===== src/rtl/regfile_writeback_queue.sv =====
// Writeback queue in front of the register file's single write port.
// Buffers accepted writes, commits them in order, and forwards pending values to decode.
module regfile_writeback_queue #(
  parameter int DATA_W = 8,
  parameter int ADDR_W = 3,
  parameter int DEPTH  = 4
) (
  input  logic                       clk,
  input  logic                       rst_n,
  input  logic                       wb_valid,
  output logic                       wb_ready,
  input  logic [ADDR_W-1:0]          wb_addr,
  input  logic [DATA_W-1:0]          wb_data,
  input  logic                       drain_en,
  output logic [ADDR_W-1:0]          rf_reg_write,
  output logic                       rf_reg_write_signal,
  output logic [DATA_W-1:0]          rf_in_data,
  input  logic [ADDR_W-1:0]          rd_addr_1,
  input  logic [ADDR_W-1:0]          rd_addr_2,
  input  logic [DATA_W-1:0]          rf_data_1,
  input  logic [DATA_W-1:0]          rf_data_2,
  output logic [DATA_W-1:0]          fwd_data_1,
  output logic [DATA_W-1:0]          fwd_data_2,
  output logic [$clog2(DEPTH):0]     count,
  output logic                       empty,
  output logic                       full
);

  localparam int PTR_W = $clog2(DEPTH);
  localparam int CNT_W = PTR_W + 1;

  logic [ADDR_W-1:0] addr_q [DEPTH];
  logic [DATA_W-1:0] data_q [DEPTH];
  logic [PTR_W-1:0]  head_q, head_d;
  logic [PTR_W-1:0]  tail_q, tail_d;
  logic [CNT_W-1:0]  count_q, count_d;
  logic              push, pop;

  assign empty    = (count_q == '0);
  assign full     = (count_q == CNT_W'(DEPTH));
  assign wb_ready = !full;
  assign count    = count_q;

  // Writes to R0 complete the handshake but never occupy an entry.
  assign push = wb_valid && !full && (wb_addr != '0);
  assign pop  = !empty && drain_en;

  assign rf_reg_write_signal = pop;
  assign rf_reg_write        = empty ? '0 : addr_q[head_q];
  assign rf_in_data          = empty ? '0 : data_q[head_q];

  always_comb begin
    head_d  = head_q;
    tail_d  = tail_q;
    count_d = count_q;
    if (push) tail_d = tail_q + 1'b1;
    if (pop)  head_d = head_q + 1'b1;
    case ({push, pop})
      2'b10:   count_d = count_q + 1'b1;
      2'b01:   count_d = count_q - 1'b1;
      default: count_d = count_q;
    endcase
  end

  always_ff @(posedge clk or negedge rst_n) begin
    if (!rst_n) begin
      head_q  <= '0;
      tail_q  <= '0;
      count_q <= '0;
    end else begin
      head_q  <= head_d;
      tail_q  <= tail_d;
      count_q <= count_d;
    end
  end

  always_ff @(posedge clk) begin
    if (push) begin
      addr_q[tail_q] <= wb_addr;
      data_q[tail_q] <= wb_data;
    end
  end

  // Walk oldest to youngest so the newest matching entry wins.
  always_comb begin
    logic [PTR_W-1:0] idx;
    fwd_data_1 = rf_data_1;
    fwd_data_2 = rf_data_2;
    idx        = '0;
    for (int i = 0; i < DEPTH; i++) begin
      idx = head_q + PTR_W'(i);
      if (CNT_W'(i) < count_q) begin
        if (addr_q[idx] == rd_addr_1) fwd_data_1 = data_q[idx];
        if (addr_q[idx] == rd_addr_2) fwd_data_2 = data_q[idx];
      end
    end
    if (rd_addr_1 == '0) fwd_data_1 = '0;
    if (rd_addr_2 == '0) fwd_data_2 = '0;
  end

endmodule

===== config.mk =====
export PLATFORM = ihp-sg13g2
export DESIGN_NAME = regfile_writeback_queue
export DESIGN_NICKNAME = d
export VERILOG_FILES = /design/src/rtl/regfile_writeback_queue.sv
export SDC_FILE = /design/constraint.sdc
export NUM_CORES = 1
export LEC_CHECK = 0
export BUFFER_PORTS_ARGS = -buffer_cell sg13g2_buf_2
export CAP_MARGIN = 40
export CORE_MARGIN = 20
export CORE_UTILIZATION = 64
export CTS_CLUSTER_SIZE = 6
export DETAILED_ROUTE_END_ITERATION = 10
export PLACE_DENSITY = 0.89
export RECOVER_POWER = 25
export SLEW_MARGIN = 30
export SYNTH_ARGS = -nofsm -noshare
export SYNTH_HDL_FRONTEND = slang
export SYNTH_SLANG_ARGS = --single-unit

===== constraint.sdc =====
create_clock -name clk -period 3.8 [get_ports clk]
set_input_delay 0.19 -clock clk [delete_from_list [all_inputs] [get_ports clk]]
set_output_delay 0.19 -clock clk [all_outputs]
set_load 0.05 [all_outputs]

===== ihp-sg13g2_excerpts/config.mk =====
# Excerpt of ihp-sg13g2/config.mk
# A value set with ?= is a default, which the design's own settings replace.
export DONT_USE_CELLS += \
sg13g2_lgcp_1 \
sg13g2_sighold \
sg13g2_slgcp_1 \
sg13g2_dfrbp_2
export MIN_ROUTING_LAYER    ?= Metal2
export MAX_ROUTING_LAYER    ?= Metal5

===== ihp-sg13g2_excerpts/tech.lef =====
# Excerpt of ihp-sg13g2/lef/sg13g2_tech.lef
LAYER Metal2
  TYPE ROUTING ;
  DIRECTION VERTICAL ;
  PITCH 0.48 ;
  WIDTH 0.20 ;
END Metal2
LAYER Metal3
  TYPE ROUTING ;
  DIRECTION HORIZONTAL ;
  PITCH 0.42 ;
  WIDTH 0.20 ;
END Metal3
LAYER Metal4
  TYPE ROUTING ;
  DIRECTION VERTICAL ;
  PITCH 0.48 ;
  WIDTH 0.20 ;
END Metal4
LAYER Metal5
  TYPE ROUTING ;
  DIRECTION HORIZONTAL ;
  PITCH 0.42 ;
  WIDTH 0.20 ;
END Metal5
# Excerpt of ihp-sg13g2/lef/sg13g2_stdcell.lef
SITE CoreSite
  CLASS CORE ;
  SIZE 0.48 BY 3.78 ;
END CoreSite

===== ihp-sg13g2_excerpts/setRC.tcl =====
# Excerpt of ihp-sg13g2/setRC.tcl
# kohm/um and pF/um, for estimates until the routed wires are extracted.
set_layer_rc -layer Metal2 -resistance 2.53519E-03 -capacitance 1.69121E-04
set_layer_rc -layer Metal3 -resistance 1.54329E-03 -capacitance 1.82832E-04
set_layer_rc -layer Metal4 -resistance 6.31424E-04 -capacitance 1.66454E-04
set_layer_rc -layer Metal5 -resistance 6.84051E-04 -capacitance 8.57431E-05
set_wire_rc -signal -resistance 2.07259E-03 -capacitance 1.73072E-04
set_wire_rc -clock -resistance 2.48603E-03 -capacitance 1.44812E-04

===== ihp-sg13g2_excerpts/cells.lib =====
/* Parts of the Liberty data used for synthesis and timing (excerpt, values as in the source). It
   holds, for a selection of cell families, the type with the most instances after synthesis of run
   1. Some cells of the worst setup path after synthesis of run 1 are included. Delay tables are
   given for some arcs of that path, cut to the rows and columns near its slews and loads. Further
   tables are examples, with their first few index points only. Other cells, attributes and tables
   are omitted. */
/* ihp-sg13g2/lib/sg13g2_stdcell_typ_1p20V_25C.lib */
library (sg13g2_stdcell_typ_1p20V_25C) {
  delay_model : table_lookup;
  capacitive_load_unit (1,pf);
  leakage_power_unit : "1pW";
  time_unit : "1ns";
  voltage_unit : "1V";
  nom_temperature : 25;
  nom_voltage : 1.2;
  operating_conditions (sg13g2_stdcell_typ_1p20V_25C) {
    process : 1;
    temperature : 25;
    voltage : 1.2;
  }
  power_lut_template (POWER_7x7ds1) {
    variable_1 : input_transition_time;
    variable_2 : total_output_net_capacitance;
  }
  lu_table_template (TIMING_DELAY_7x7ds1) {
    variable_1 : input_net_transition;
    variable_2 : total_output_net_capacitance;
  }
  power_lut_template (passive_POWER_7x1ds1) {
    variable_1 : input_transition_time;
  }
  cell (sg13g2_buf_2) {
    area : 9.072;
    pin (X) {
      direction : "output";
      function : "A";
      timing () {
        related_pin : "A";
        timing_sense : positive_unate;
        timing_type : combinational;
        cell_rise (TIMING_DELAY_7x7ds1) {
          index_1 ("0.0186, 0.0966, 0.174, 0.3294, 0.6408");
          index_2 ("0.001, 0.0468, 0.078");
          values ( \
            "0.0560683, 0.126202, 0.169967", \
            "0.0935084, 0.164723, 0.20844", \
            "0.117733, 0.190429, 0.234213", \
            "0.152792, 0.229717, 0.272788", \
            "0.200937, 0.287749, 0.330368" \
          );
        }
      }
    }
    pin (A) {
      direction : "input";
      capacitance : 0.00261926;
      rise_capacitance : 0.002663;
      fall_capacitance : 0.00257552;
    }
  }
  cell (sg13g2_dfrbpq_1) {
    area : 48.9888;
    cell_leakage_power : 510.516;
    pin (Q) {
      direction : "output";
      function : "IQ";
      timing () {
        related_pin : "CLK";
        timing_sense : non_unate;
        timing_type : rising_edge;
        cell_rise (TIMING_DELAY_7x7ds1) {
          index_1 ("0.0186, 0.0966");
          index_2 ("0.039, 0.0648");
          values ( \
            "0.264872, 0.336742", \
            "0.303134, 0.374646" \
          );
        }
      }
    }
    pin (CLK) {
      direction : "input";
      capacitance : 0.00276968;
      rise_capacitance : 0.00296935;
      fall_capacitance : 0.00253673;
      internal_power () {
        rise_power (passive_POWER_7x1ds1) {
          index_1 ("0.0186, 0.0966, 0.174");
          values ( \
            "0.0110468, 0.0106605, 0.0106869" \
          );
        }
      }
    }
    pin (D) {
      direction : "input";
      capacitance : 0.00141962;
      rise_capacitance : 0.00140953;
      fall_capacitance : 0.00142972;
    }
    pin (RESET_B) {
      direction : "input";
      capacitance : 0.00508666;
      rise_capacitance : 0.00509659;
      fall_capacitance : 0.00507838;
    }
    ff (IQ,IQN) {
      clear : "RESET_B'";
      clocked_on : "CLK";
      next_state : "D";
    }
  }
  cell (sg13g2_inv_1) {
    area : 5.4432;
    pin (Y) {
      direction : "output";
      function : "!(A)";
      timing () {
        related_pin : "A";
        timing_sense : negative_unate;
        timing_type : combinational;
        cell_fall (TIMING_DELAY_7x7ds1) {
          index_1 ("0.0186, 0.0966, 0.174, 0.3294, 0.6408, 1.263");
          index_2 ("0.001, 0.0234, 0.039, 0.0648, 0.108");
          values ( \
            "0.0198838, 0.0721482, 0.106608, 0.163526, 0.258838", \
            "0.0396842, 0.11785, 0.155482, 0.21366, 0.309006", \
            "0.0504068, 0.151895, 0.196172, 0.259858, 0.357974", \
            "0.0639681, 0.20284, 0.259958, 0.33725, 0.447722", \
            "0.0825663, 0.278092, 0.355484, 0.457674, 0.59548", \
            "0.10692, 0.382434, 0.493138, 0.633677, 0.820791" \
          );
        }
      }
    }
    pin (A) {
      direction : "input";
      capacitance : 0.00286745;
      rise_capacitance : 0.0029192;
      fall_capacitance : 0.00281571;
    }
  }
  cell (sg13g2_mux2_1) {
    area : 18.144;
    cell_leakage_power : 246.339;
    pin (X) {
      direction : "output";
      function : "(!S*A0)+(S*A1)";
      internal_power () {
        related_pin : "S";
        rise_power (POWER_7x7ds1) {
          index_1 ("0.0186, 0.0966");
          index_2 ("0.001, 0.0234, 0.039");
          values ( \
            "0.00907677, 0.00945737, 0.00948487", \
            "0.00898543, 0.00934673, 0.00940513" \
          );
        }
      }
    }
    pin (A0) {
      direction : "input";
      capacitance : 0.00278055;
      rise_capacitance : 0.00282301;
      fall_capacitance : 0.00273808;
    }
    pin (A1) {
      direction : "input";
      capacitance : 0.00288461;
      rise_capacitance : 0.0029269;
      fall_capacitance : 0.00284232;
    }
    pin (S) {
      direction : "input";
      capacitance : 0.00505031;
      rise_capacitance : 0.00509659;
      fall_capacitance : 0.00500403;
    }
  }
  cell (sg13g2_nand2_1) {
    area : 7.2576;
    pin (Y) {
      direction : "output";
      function : "!(A*B)";
      timing () {
        related_pin : "B";
        timing_sense : negative_unate;
        timing_type : combinational;
        cell_rise (TIMING_DELAY_7x7ds1) {
          index_1 ("0.0186, 0.0966, 0.174");
          index_2 ("0.001, 0.0234, 0.039");
          values ( \
            "0.0264791, 0.090237, 0.133536", \
            "0.0522366, 0.133473, 0.178013", \
            "0.0659379, 0.1681, 0.217453" \
          );
        }
      }
    }
    pin (A) {
      direction : "input";
      capacitance : 0.00288593;
      rise_capacitance : 0.00292764;
      fall_capacitance : 0.00284422;
    }
    pin (B) {
      direction : "input";
      capacitance : 0.00297812;
      rise_capacitance : 0.00309603;
      fall_capacitance : 0.0028602;
    }
  }
  cell (sg13g2_nor2_1) {
    area : 7.2576;
    cell_leakage_power : 82.9235;
    pin (Y) {
      direction : "output";
      function : "!(A+B)";
    }
    pin (A) {
      direction : "input";
      capacitance : 0.00304068;
      rise_capacitance : 0.00301218;
      fall_capacitance : 0.00306918;
    }
    pin (B) {
      direction : "input";
      capacitance : 0.00291906;
      rise_capacitance : 0.00299277;
      fall_capacitance : 0.00284534;
    }
  }
  cell (sg13g2_nor3_1) {
    area : 9.072;
    pin (Y) {
      direction : "output";
      function : "!(A+B+C)";
      timing () {
        related_pin : "C";
        timing_sense : negative_unate;
        timing_type : combinational;
        cell_rise (TIMING_DELAY_7x7ds1) {
          index_1 ("0.0186, 0.0966");
          index_2 ("0.039, 0.0648");
          values ( \
            "0.392517, 0.618077", \
            "0.42247, 0.648649" \
          );
        }
      }
    }
    pin (A) {
      direction : "input";
      capacitance : 0.00301098;
      rise_capacitance : 0.00297013;
      fall_capacitance : 0.00305182;
    }
    pin (B) {
      direction : "input";
      capacitance : 0.00302226;
      rise_capacitance : 0.00301265;
      fall_capacitance : 0.00303188;
    }
    pin (C) {
      direction : "input";
      capacitance : 0.00289876;
      rise_capacitance : 0.00297618;
      fall_capacitance : 0.00282134;
    }
  }
  cell (sg13g2_xnor2_1) {
    area : 14.5152;
    cell_leakage_power : 194.767;
    pin (Y) {
      direction : "output";
      function : "!(A^B)";
    }
    pin (A) {
      direction : "input";
      capacitance : 0.00562179;
      rise_capacitance : 0.00565498;
      fall_capacitance : 0.0055886;
    }
    pin (B) {
      direction : "input";
      capacitance : 0.00508831;
      rise_capacitance : 0.00510961;
      fall_capacitance : 0.00506701;
    }
  }
}

* Use of the excerpt's cells after synthesis of run 1
** Instances and area
- mux2_1 :: number 58, area of all instances 1052.4 µm²
- dfrbpq_1 :: number 51, area of all instances 2498.4 µm²
- nor2_1 :: number 34, area of all instances 246.8 µm²
- xnor2_1 :: number 31, area of all instances 450.0 µm²
- nand2_1 :: number 28, area of all instances 203.2 µm²
- buf_2 :: number 11, area of all instances 99.8 µm²
- nor3_1 :: number 6, area of all instances 54.4 µm²
- inv_1 :: number 6, area of all instances 32.7 µm²
- types not in the excerpt (25) :: number 190, area of all instances 3018.8 µm²
- all cells :: number 415, area of all instances 7656.4 µm²

* Worst setup path after synthesis of run 1, arc by arc
No wires, ideal clock.
** Launch
- Path type :: register -> register
- Clock arrival at the launching flip-flop :: 0.0000 ns
** Arcs
- dfrbpq_1 :: arc CLK -> Q, edge in and out rise -> rise, slew at the input 0.0000 ns, output load 0.0527 pF, arc delay 0.2938 ns, arrival at the output 0.2938 ns
- buf_2 :: arc A -> X, edge in and out rise -> rise, slew at the input 0.2204 ns, output load 0.0219 pF, arc delay 0.1620 ns, arrival at the output 0.4558 ns
- inv_2 :: arc A -> Y, edge in and out rise -> fall, slew at the input 0.0620 ns, output load 0.0302 pF, arc delay 0.0715 ns, arrival at the output 0.5274 ns
- nor3_1 :: arc C -> Y, edge in and out fall -> rise, slew at the input 0.0580 ns, output load 0.0529 pF, arc delay 0.5295 ns, arrival at the output 1.0569 ns
- inv_1 :: arc A -> Y, edge in and out rise -> fall, slew at the input 0.6811 ns, output load 0.0529 pF, arc delay 0.4208 ns, arrival at the output 1.4777 ns
- nand3_1 :: arc B -> Y, edge in and out fall -> rise, slew at the input 0.3079 ns, output load 0.0027 pF, arc delay 0.0988 ns, arrival at the output 1.5765 ns
- buf_2 :: arc A -> X, edge in and out rise -> rise, slew at the input 0.0785 ns, output load 0.0201 pF, arc delay 0.1144 ns, arrival at the output 1.6908 ns
- inv_1 :: arc A -> Y, edge in and out rise -> fall, slew at the input 0.0538 ns, output load 0.0113 pF, arc delay 0.0583 ns, arrival at the output 1.7491 ns
- nand2_1 :: arc B -> Y, edge in and out fall -> rise, slew at the input 0.0466 ns, output load 0.0075 pF, arc delay 0.0559 ns, arrival at the output 1.8050 ns
- or2_1 :: arc B -> X, edge in and out rise -> rise, slew at the input 0.0485 ns, output load 0.0090 pF, arc delay 0.0887 ns, arrival at the output 1.8937 ns
- buf_4 :: arc A -> X, edge in and out rise -> rise, slew at the input 0.0481 ns, output load 0.0510 pF, arc delay 0.1277 ns, arrival at the output 2.0214 ns
- mux2_1 :: arc S -> X, edge in and out rise -> fall, slew at the input 0.0672 ns, output load 0.0014 pF, arc delay 0.1607 ns, arrival at the output 2.1821 ns
** At the end point
- Arrival :: 2.1821 ns
- Required time :: 3.6781 ns
- Setup slack :: 1.4960 ns

==> results.toml, run 1 <==
[die]
die_w_um = 149
die_h_um = 149
core_area_um2 = 11500
dieArea_um2 = 22300
tap_cells = 0
std_cell_rows = 28
initial_utilization_pct = 66.4
ioPinCount = 71

[clock_tree]
cts_tree = "built"
postCtsHoldBufs = 0
clk_pin_slew_worst_paths_ns = 0.05
h-tree-depth = 3
cts_root_buf = "buf_4"
ctsResizeCount = 0
cts_setup_buffers = 0
clk_path_buf_depth = 2
cts_buffers = 9
insertion_delay_ns = 0.24
cts_sinks = 51

[sta]
drv_fanout = 0
slew_headroom_pct = 78.4
skew_ns = 0.0116
setup_tns_ns = 0
timing_hold_violations_final = 0
finalMaxSlewViolations = 0
finalSetupViolations = 0
worstMarginPinSlew_ns = 0.542
fmax_mhz = 356
post-route-period-util_pct = 73.8
rsz0062_at_grt = "no"
period_minus_slack_ns = 2.81

[hold_path]
hp-class = "in -> reg"

[global_routing]
grt_first_pass_wirelength_um = 26400
grt_max_degree = 9
grt_util_all_layers_pct = 10.6
grt_pass1_vias = 3821
antenna_found_initial = 0
gr-total-overflow = 0

[critical_path]
cp_cell_sequence = "buf_1 > buf_1 > mux2_1 > mux2_1 > xnor2_1 > and4_1 > buf_1 > a21oi_2 > a22oi_1 > a221oi_1 > buf_2"
slowest_delay_ns = 0.27
cp-start-kind = "flop"
crit_path_max_fanout = 8
criticalPathCategory = "reg -> out"
path_buf_inv = 4
end_kind = "output port"
critPathRequiredTime_ns = 3.61
path_delay_family = "buffers and inverters"
worstPathArrival_ns = 2.62
slowest_stage = "buf_1"
crit_top_cell = "buf_1"

[place]
dp_hpwl_um = 13700
io_buffers = 70
dp_cells = 519
gp_congestion = 0.469

[route]
wl_metal3_um = 7700
top_layer_used = "Metal5"
drtIter0Drc = 329
num_vias = 3816
ant_nets = 0
viasPerCell = 7.16
drc = 0
wirelength_metal2_um = 8600
wl_per_cell_um = 32.6
metal4_length_um = 960
wl_um = 17400
drt_pass1_iterations = 5

[yosys]
yosysWarningCount = 1
syn_avg_cell_area_um2 = 18.5
synthesis.area_um2 = 7660
ys_seq_area_share_pct = 32.6
yosysTopAreaCell = "dfrbpq_1"
netlist_instances = 415
ys.flop_type = "dfrbpq_1"
synth_top_area_share_pct = 32.6
synth_cell_types = 33
ys_top_cells_by_area = "dfrbpq_1 33%, mux4_1 16%, mux2_1 14%, xnor2_1 5.9%, a221oi_1 4.5%"
ys_seq_elements = 51

[job]
maxCapViolCount = 0

[outcome]
outcome = "complete, no violations"

[final_layout]
final_cells = 533
diodes = 0
nets = 567
syn2layout_area_growth_pct = 11.8
drive_gt1_share_pct = 14.8
[kinds of logic after synthesis]
family	synth area share [%]
other	0.0948
muxes	30.9
xor gates and xnor gates	6.82
and+or+nand+nor	15.0
buffers and inverters	5.85
DFF	32.6
AOI/OAI and AO/OA	8.67
[layout by cell type, fill, tap and decap left out, drive strengths merged]
cell type	instances
or3	2
mux4	33
mux2	61
a21o	2
or2	4
inv	13
nand2	28
tiehi	44
and4	1
nor3	6
and2	10
dfrbpq	51
xor2	5
and3	8
nor2b	2
buf	108
a221oi	24
a22oi	9
o21ai	10
nor2	34
nand4	9
a21oi	10
nand3	17
xnor2	31
nand2b	11
[cells in the mapped netlist (all sizes together), types with 4 or more instances]
| cell | number |
|---|---|
| a21oi | 10 |
| a221oi | 24 |
| a22oi | 9 |
| and2 | 10 |
| and3 | 8 |
| buf | 38 |
| dfrbpq | 51 |
| inv | 8 |
| mux2 | 61 |
| mux4 | 33 |
| nand2 | 28 |
| nand2b | 11 |
| nand3 | 17 |
| nand4 | 9 |
| nor2 | 34 |
| nor3 | 6 |
| o21ai | 10 |
| or2 | 4 |
| xnor2 | 31 |
| xor2 | 5 |
[worst paths after layout]
| check | cells past startpoint | slack [ns] | endpoint | startpoint |
|---|---|---|---|---|
| setup / recovery | 11 | 0.99 | fwd_data_1[0] | head_q[1] |
| hold / removal | 2 | 0.17 | data_q[0][1] | wb_data[1] |
| setup reg to reg | 9 | 2.04 | data_q[3][7] | count[2] |
| hold reg to reg | 1 | 0.31 | tail_q[0] | tail_q[0] |
| max in group asynchronous | 1 | 3.46 | head_q[1] | rst_n |
| min in group asynchronous | 1 | 0.31 | count[0] | rst_n |
[through the flow]
step	hold slack (ns)	instance area (um2)	utilization, %	worst slack [ns]
CTS	0.156	8570	74.3	1.03
finish	0.170	8560	74.2	0.994
global route	0.142	8560	74.2	0.851
floorplan	0.281	7970	-	1.50
detailed placement	0.302	8410	73.0	1.31
global placement	0.293	8410	73.0	1.43
[flip-flops by register name, summed over array words and instances, names as in the netlist]
name,count
count,3
tail_q,2
addr_q,12
head_q,2
data_q,32
[cell type report]
cell class                 count  area, um2
timing repair buffer          99        833
sequential                    51       2500
inverter                       8       45.4
fill                         489       2980
multi-input combinational    317       4700
tie                           44        319
clock buffer                   9        131
clock inverter                 5       27.2
[per-layer routing]
layer	vias up	GRT usage [%]
Metal2	1815	26.8
Metal3	181	16.3
Metal4	12	0.378
Metal5	-	0.178
Metal1	1808	-
[worst register-to-register path, stage by stage, from the launching register on]
cell and delay, ns:
dfrbpq_1 0.21, buf_1 0.13, inv_1 0.08, nor3_1 0.06, inv_1 0.05, nand3_1 0.22
inv_1 0.13, nand3_1 0.29, buf_1 0.27, mux2_1 0.19
Power of run 1 is not shown: default switching activity piles up to over one toggle a cycle in this logic, so the estimate is an artifact.
==> run 2, diff against run 1 <==
--- a/config.mk
+++ b/config.mk
@@ -8,10 +8,10 @@
 export BUFFER_PORTS_ARGS = -buffer_cell sg13g2_buf_2
 export CAP_MARGIN = 40
 export CORE_MARGIN = 20
-export CORE_UTILIZATION = 64
+export CORE_UTILIZATION = 59
 export CTS_CLUSTER_SIZE = 6
 export DETAILED_ROUTE_END_ITERATION = 10
-export PLACE_DENSITY = 0.89
+export PLACE_DENSITY = 0.83
 export RECOVER_POWER = 25
 export SLEW_MARGIN = 30
 export SYNTH_ARGS = -nofsm -noshare
==> constraint.sdc (replaced) <==
create_clock -name clk -period 2.9 [get_ports clk]
set_input_delay 0.145 -clock clk [delete_from_list [all_inputs] [get_ports clk]]
set_output_delay 0.145 -clock clk [all_outputs]
set_load 0.05 [all_outputs]
==> run 2 against run 1 <==
Compared with the run above:
- count of clock-buffer cells in the layout did not move
- via count decreased by 5.2%
- worst hold slack lost 0.055 ns
- critical path type unchanged
- largest cell class unchanged
==> results.toml, run 2 (synthesis gave the netlist of run 1 again) <==
[hold_path]
holdPathStages = 2
hp-class = "in -> reg"

[critical_path]
crit_path_max_fanout = 8
cp-start-kind = "flop"
critPathRequiredTime_ns = 2.76
criticalPathCategory = "reg -> out"
worstPathArrival_ns = 2.27
end_kind = "output port"
worstRegToRegCells = 9

[sta]
worstMarginPinSlew_ns = 0.489
drv_fanout = 0
setup_tns_ns = 0
period_minus_slack_ns = 2.42
finalSetupViolations = 0
rsz0062_at_grt = "no"
slew_headroom_pct = 80.5
timing_hold_violations_final = 0
fmax_mhz = 414
finalMaxSlewViolations = 0
skew_ns = 0.00469
post-route-period-util_pct = 83.3

[route]
num_vias = 3618
wl_per_cell_um = 31.3
ant_nets = 0
drtIter0Drc = 244
drc = 0
wl_um = 16800
drt_pass1_iterations = 4
viasPerCell = 6.74

[die]
die_h_um = 154
initial_utilization_pct = 61.4
dieArea_um2 = 23700
die_w_um = 154
tap_cells = 0
std_cell_rows = 29
core_area_um2 = 12500
ioPinCount = 71

[final_layout]
largest_register_ffs = 32
drive_gt1_share_pct = 14.5
diodes = 0
top_register = "data_q"
syn2layout_area_growth_pct = 12.1
final_util_pct = 68.8
final_cell_mix = "62 x buf_2, 58 x mux2_1, 51 x dfrbpq_1"
nets = 571
layout.cells.most_common = "buf_2"

[global_routing]
grt_util_all_layers_pct = 9.72
antenna_found_initial = 0
gr-total-overflow = 0
grt_max_degree = 9
grt_pass1_vias = 3843
grt_first_pass_wirelength_um = 26200

[clock_tree]
cts_sinks = 51
cts_setup_buffers = 0
cts_tree = "built"
h-tree-depth = 3
clk_path_buf_depth = 2
clk_pin_slew_worst_paths_ns = 0.06
cts_buffers = 9
cts_root_buf = "buf_4"
ctsResizeCount = 0
insertion_delay_ns = 0.24
postCtsHoldBufs = 0

[place]
gp_congestion = 0.522
dp_hpwl_um = 13600
io_buffers = 70

[job]
maxCapViolCount = 0

[outcome]
outcome = "complete, no violations"
-- run 2: routing by layer --
layer	GRT usage (%)	vias up	wire length, um
Metal3	15.6	103	7690
Metal5	0	-	10
Metal4	0.329	2	777
Metal1	-	1811	-
Metal2	24.0	1702	8310
-- run 2: final timing paths --
kind                             from            end  slack, ns
max in group asynchronous       rst_n      head_q[0]       2.61
setup reg to reg             count[2]   data_q[3][0]       0.97
setup / recovery            head_q[1]  fwd_data_1[0]       0.48
hold reg to reg             tail_q[0]      tail_q[0]       0.32
min in group asynchronous       rst_n       count[1]       0.27
hold / removal             wb_data[5]   data_q[1][5]       0.12
-- run 2: metrics by stage --
step	instances	cell area (um2)	hold slack (ns)	worst slack (ns)
finish	537	8580	0.115	0.485
global route	537	8580	0.0827	0.332
CTS	537	8600	0.103	0.520
detailed placement	523	8440	0.299	0.792
global placement	523	8440	0.295	0.865
floorplan	458	7970	0.242	0.596
-- run 2: worst max-delay path, stage by stage, from the launching register on --
cell and delay (ns):
dfrbpq_1 0.28, buf_1 0.23, mux2_1 0.24, mux2_1 0.16
xnor2_1 0.10, and4_1 0.12, buf_1 0.16, a21oi_2 0.19
a22oi_1 0.12, a221oi_1 0.22, buf_2 0.21
-- run 2: area by class of cell --
class	instances	area, um2
Timing Repair Buffer	103	860
Multi-Input combinational cell	317	4700
Tie cell	44	319
Inverter	8	45.4
Fill cell	618	3890
Sequential cell	51	2500
Clock inverter	5	27.2
Clock buffer	9	131
Power of run 2 is left out for the same reason.
==> run 3, diff against run 2 <==
--- a/config.mk
+++ b/config.mk
@@ -8,10 +8,10 @@
 export BUFFER_PORTS_ARGS = -buffer_cell sg13g2_buf_2
 export CAP_MARGIN = 40
 export CORE_MARGIN = 20
-export CORE_UTILIZATION = 59
+export CORE_UTILIZATION = 53
 export CTS_CLUSTER_SIZE = 6
 export DETAILED_ROUTE_END_ITERATION = 10
-export PLACE_DENSITY = 0.83
+export PLACE_DENSITY = 0.78
 export RECOVER_POWER = 25
 export SLEW_MARGIN = 30
 export SYNTH_ARGS = -nofsm -noshare
==> constraint.sdc (replaced) <==
create_clock -name clk -period 2.2 [get_ports clk]
set_input_delay 0.11 -clock clk [delete_from_list [all_inputs] [get_ports clk]]
set_output_delay 0.11 -clock clk [all_outputs]
set_load 0.05 [all_outputs]
==> run 3 against run 2 <==
Compared with the run above:
- register-to-register slack lost 0.46 ns
- worst hold slack got worse by 0.035 ns
- non-clock buffer count up 12
- critical path depth unchanged
- count of clock-buffer cells in the layout unchanged
- global-route usage fell by 0.83 points
- setup slack worse by 0.38 ns
- sequential share of layout area fell by 0.67 points
- sequential cell count did not move
- core utilization shrank 6.3 points
- via count is 4.3% higher
- critical endpoint is now fwd_data_1[7]
==> results.toml, run 3 (synthesis gave the netlist of run 1 again) <==
[critical_path]
worstPathArrival_ns = 1.98
cp-start-kind = "flop"
worstRegToRegCells = 9
crit_path_max_fanout = 8
critPathRequiredTime_ns = 2.09
end_kind = "output port"
criticalPathCategory = "reg -> out"

[sta]
post-route-period-util_pct = 95.1
finalMaxSlewViolations = 0
slew_headroom_pct = 79.5
drv_fanout = 0
finalSetupViolations = 0
setup_tns_ns = 0
skew_ns = 0.00558
timing_hold_violations_final = 0
period_minus_slack_ns = 2.09
rsz0062_at_grt = "no"
fmax_mhz = 478
worstMarginPinSlew_ns = 0.514

[die]
ioPinCount = 71
core_area_um2 = 14100
die_w_um = 160
initial_utilization_pct = 54.5
tap_cells = 0
std_cell_rows = 31
dieArea_um2 = 25700
die_h_um = 160

[route]
top_layer_used = "Metal4"
metal4_length_um = 890
wl_um = 17400
wl_per_cell_um = 31.8
num_vias = 3775
wirelength_metal2_um = 8680
wl_metal3_um = 7860
drt_pass1_iterations = 4
ant_nets = 0
viasPerCell = 6.88
drtIter0Drc = 258
drc = 0

[clock_tree]
postCtsHoldBufs = 0
clk_pin_slew_worst_paths_ns = 0.06
cts_buffers = 9
clk_path_buf_depth = 2
cts_root_buf = "buf_4"
cts_tree = "built"
cts_sinks = 51
h-tree-depth = 3
insertion_delay_ns = 0.24

[global_routing]
grt_util_all_layers_pct = 8.89
gr-total-overflow = 0
grt_pass1_vias = 3787
antenna_found_initial = 0
grt_first_pass_wirelength_um = 26400
grt_max_degree = 9

[final_layout]
layout.cells.most_common = "buf_2"
final_cell_mix = "72 x buf_2, 58 x mux2_1, 49 x dfrbpq_1"
register_area_um2 = 2500
diodes = 0
largest_register_ffs = 32
nets = 583
multi_input_area_um2 = 4720
nFillCells = 717
syn2layout_area_growth_pct = 14.9
drive_gt1_share_pct = 18.8
top_register = "data_q"

[place]
io_buffers = 70
dp_hpwl_um = 14000
gp_congestion = 0.530

[hold_path]
hp-class = "in -> reg"
holdPathStages = 2

[job]
maxCapViolCount = 0

[outcome]
outcome = "complete, no violations"
==> run 3: critical path, cell delays in order (launching register included) <==
cell and delay (ns):
dfrbpq_2 0.21, buf_4 0.12, mux2_1 0.23, mux2_1 0.18
xnor2_1 0.11, and4_2 0.24, buf_2 0.14, a21o_1 0.09
o21ai_1 0.07, a221oi_1 0.18, buf_4 0.19
==> run 3: layout make-up <==
type	instances	area share, %
Tie cell	44	3.63
Timing Repair Buffer	115	12.0
Clock inverter	5	0.309
Inverter	8	0.515
Sequential cell	51	28.4
Clock buffer	9	1.48
Multi-Input combinational cell	317	53.6
==> run 3: timing repair <==
item	in CTS	in global routing
setup buffers	3	6
setup endpoints to repair	13	15
pin swaps	3	5
resized for setup	7	10
==> run 3: worst paths after layout <==
check                           slack [ns]       endpoint  startpoint
worst max-delay path                  0.11  fwd_data_1[7]   head_q[1]
min in group asynchronous             0.22      head_q[0]       rst_n
worst max register to register        0.51   data_q[0][0]    count[2]
worst min register to register        0.31      tail_q[0]   tail_q[0]
worst min-delay path                  0.08   data_q[0][5]  wb_data[5]
max in group asynchronous             1.95      head_q[1]       rst_n
==> run 3: layer usage <==
layer,up-vias,track usage [%]
Metal1,1841,-
Metal2,1791,22.1
Metal3,143,14.2
Metal4,0,0.212
Metal5,-,0
==> run 3: metrics by stage <==
stage / worst slack (ns) / hold slack, ns / util [%] / instance area (um2) / std cells
2_1_floorplan: 0.247 / 0.207 / - / 7980 / 458
3_3_place_gp: 0.217 / 0.295 / 60.5 / 8510 / 526
3_5_place_dp: 0.137 / 0.304 / 60.5 / 8510 / 526
4_1_cts: 0.000607 / 0.0741 / 62.0 / 8720 / 543
5_1_grt: 0.00152 / 0.0602 / 62.6 / 8800 / 549
6_report: 0.109 / 0.0799 / 62.6 / 8800 / 549
Power of run 3 is left out for the same reason.
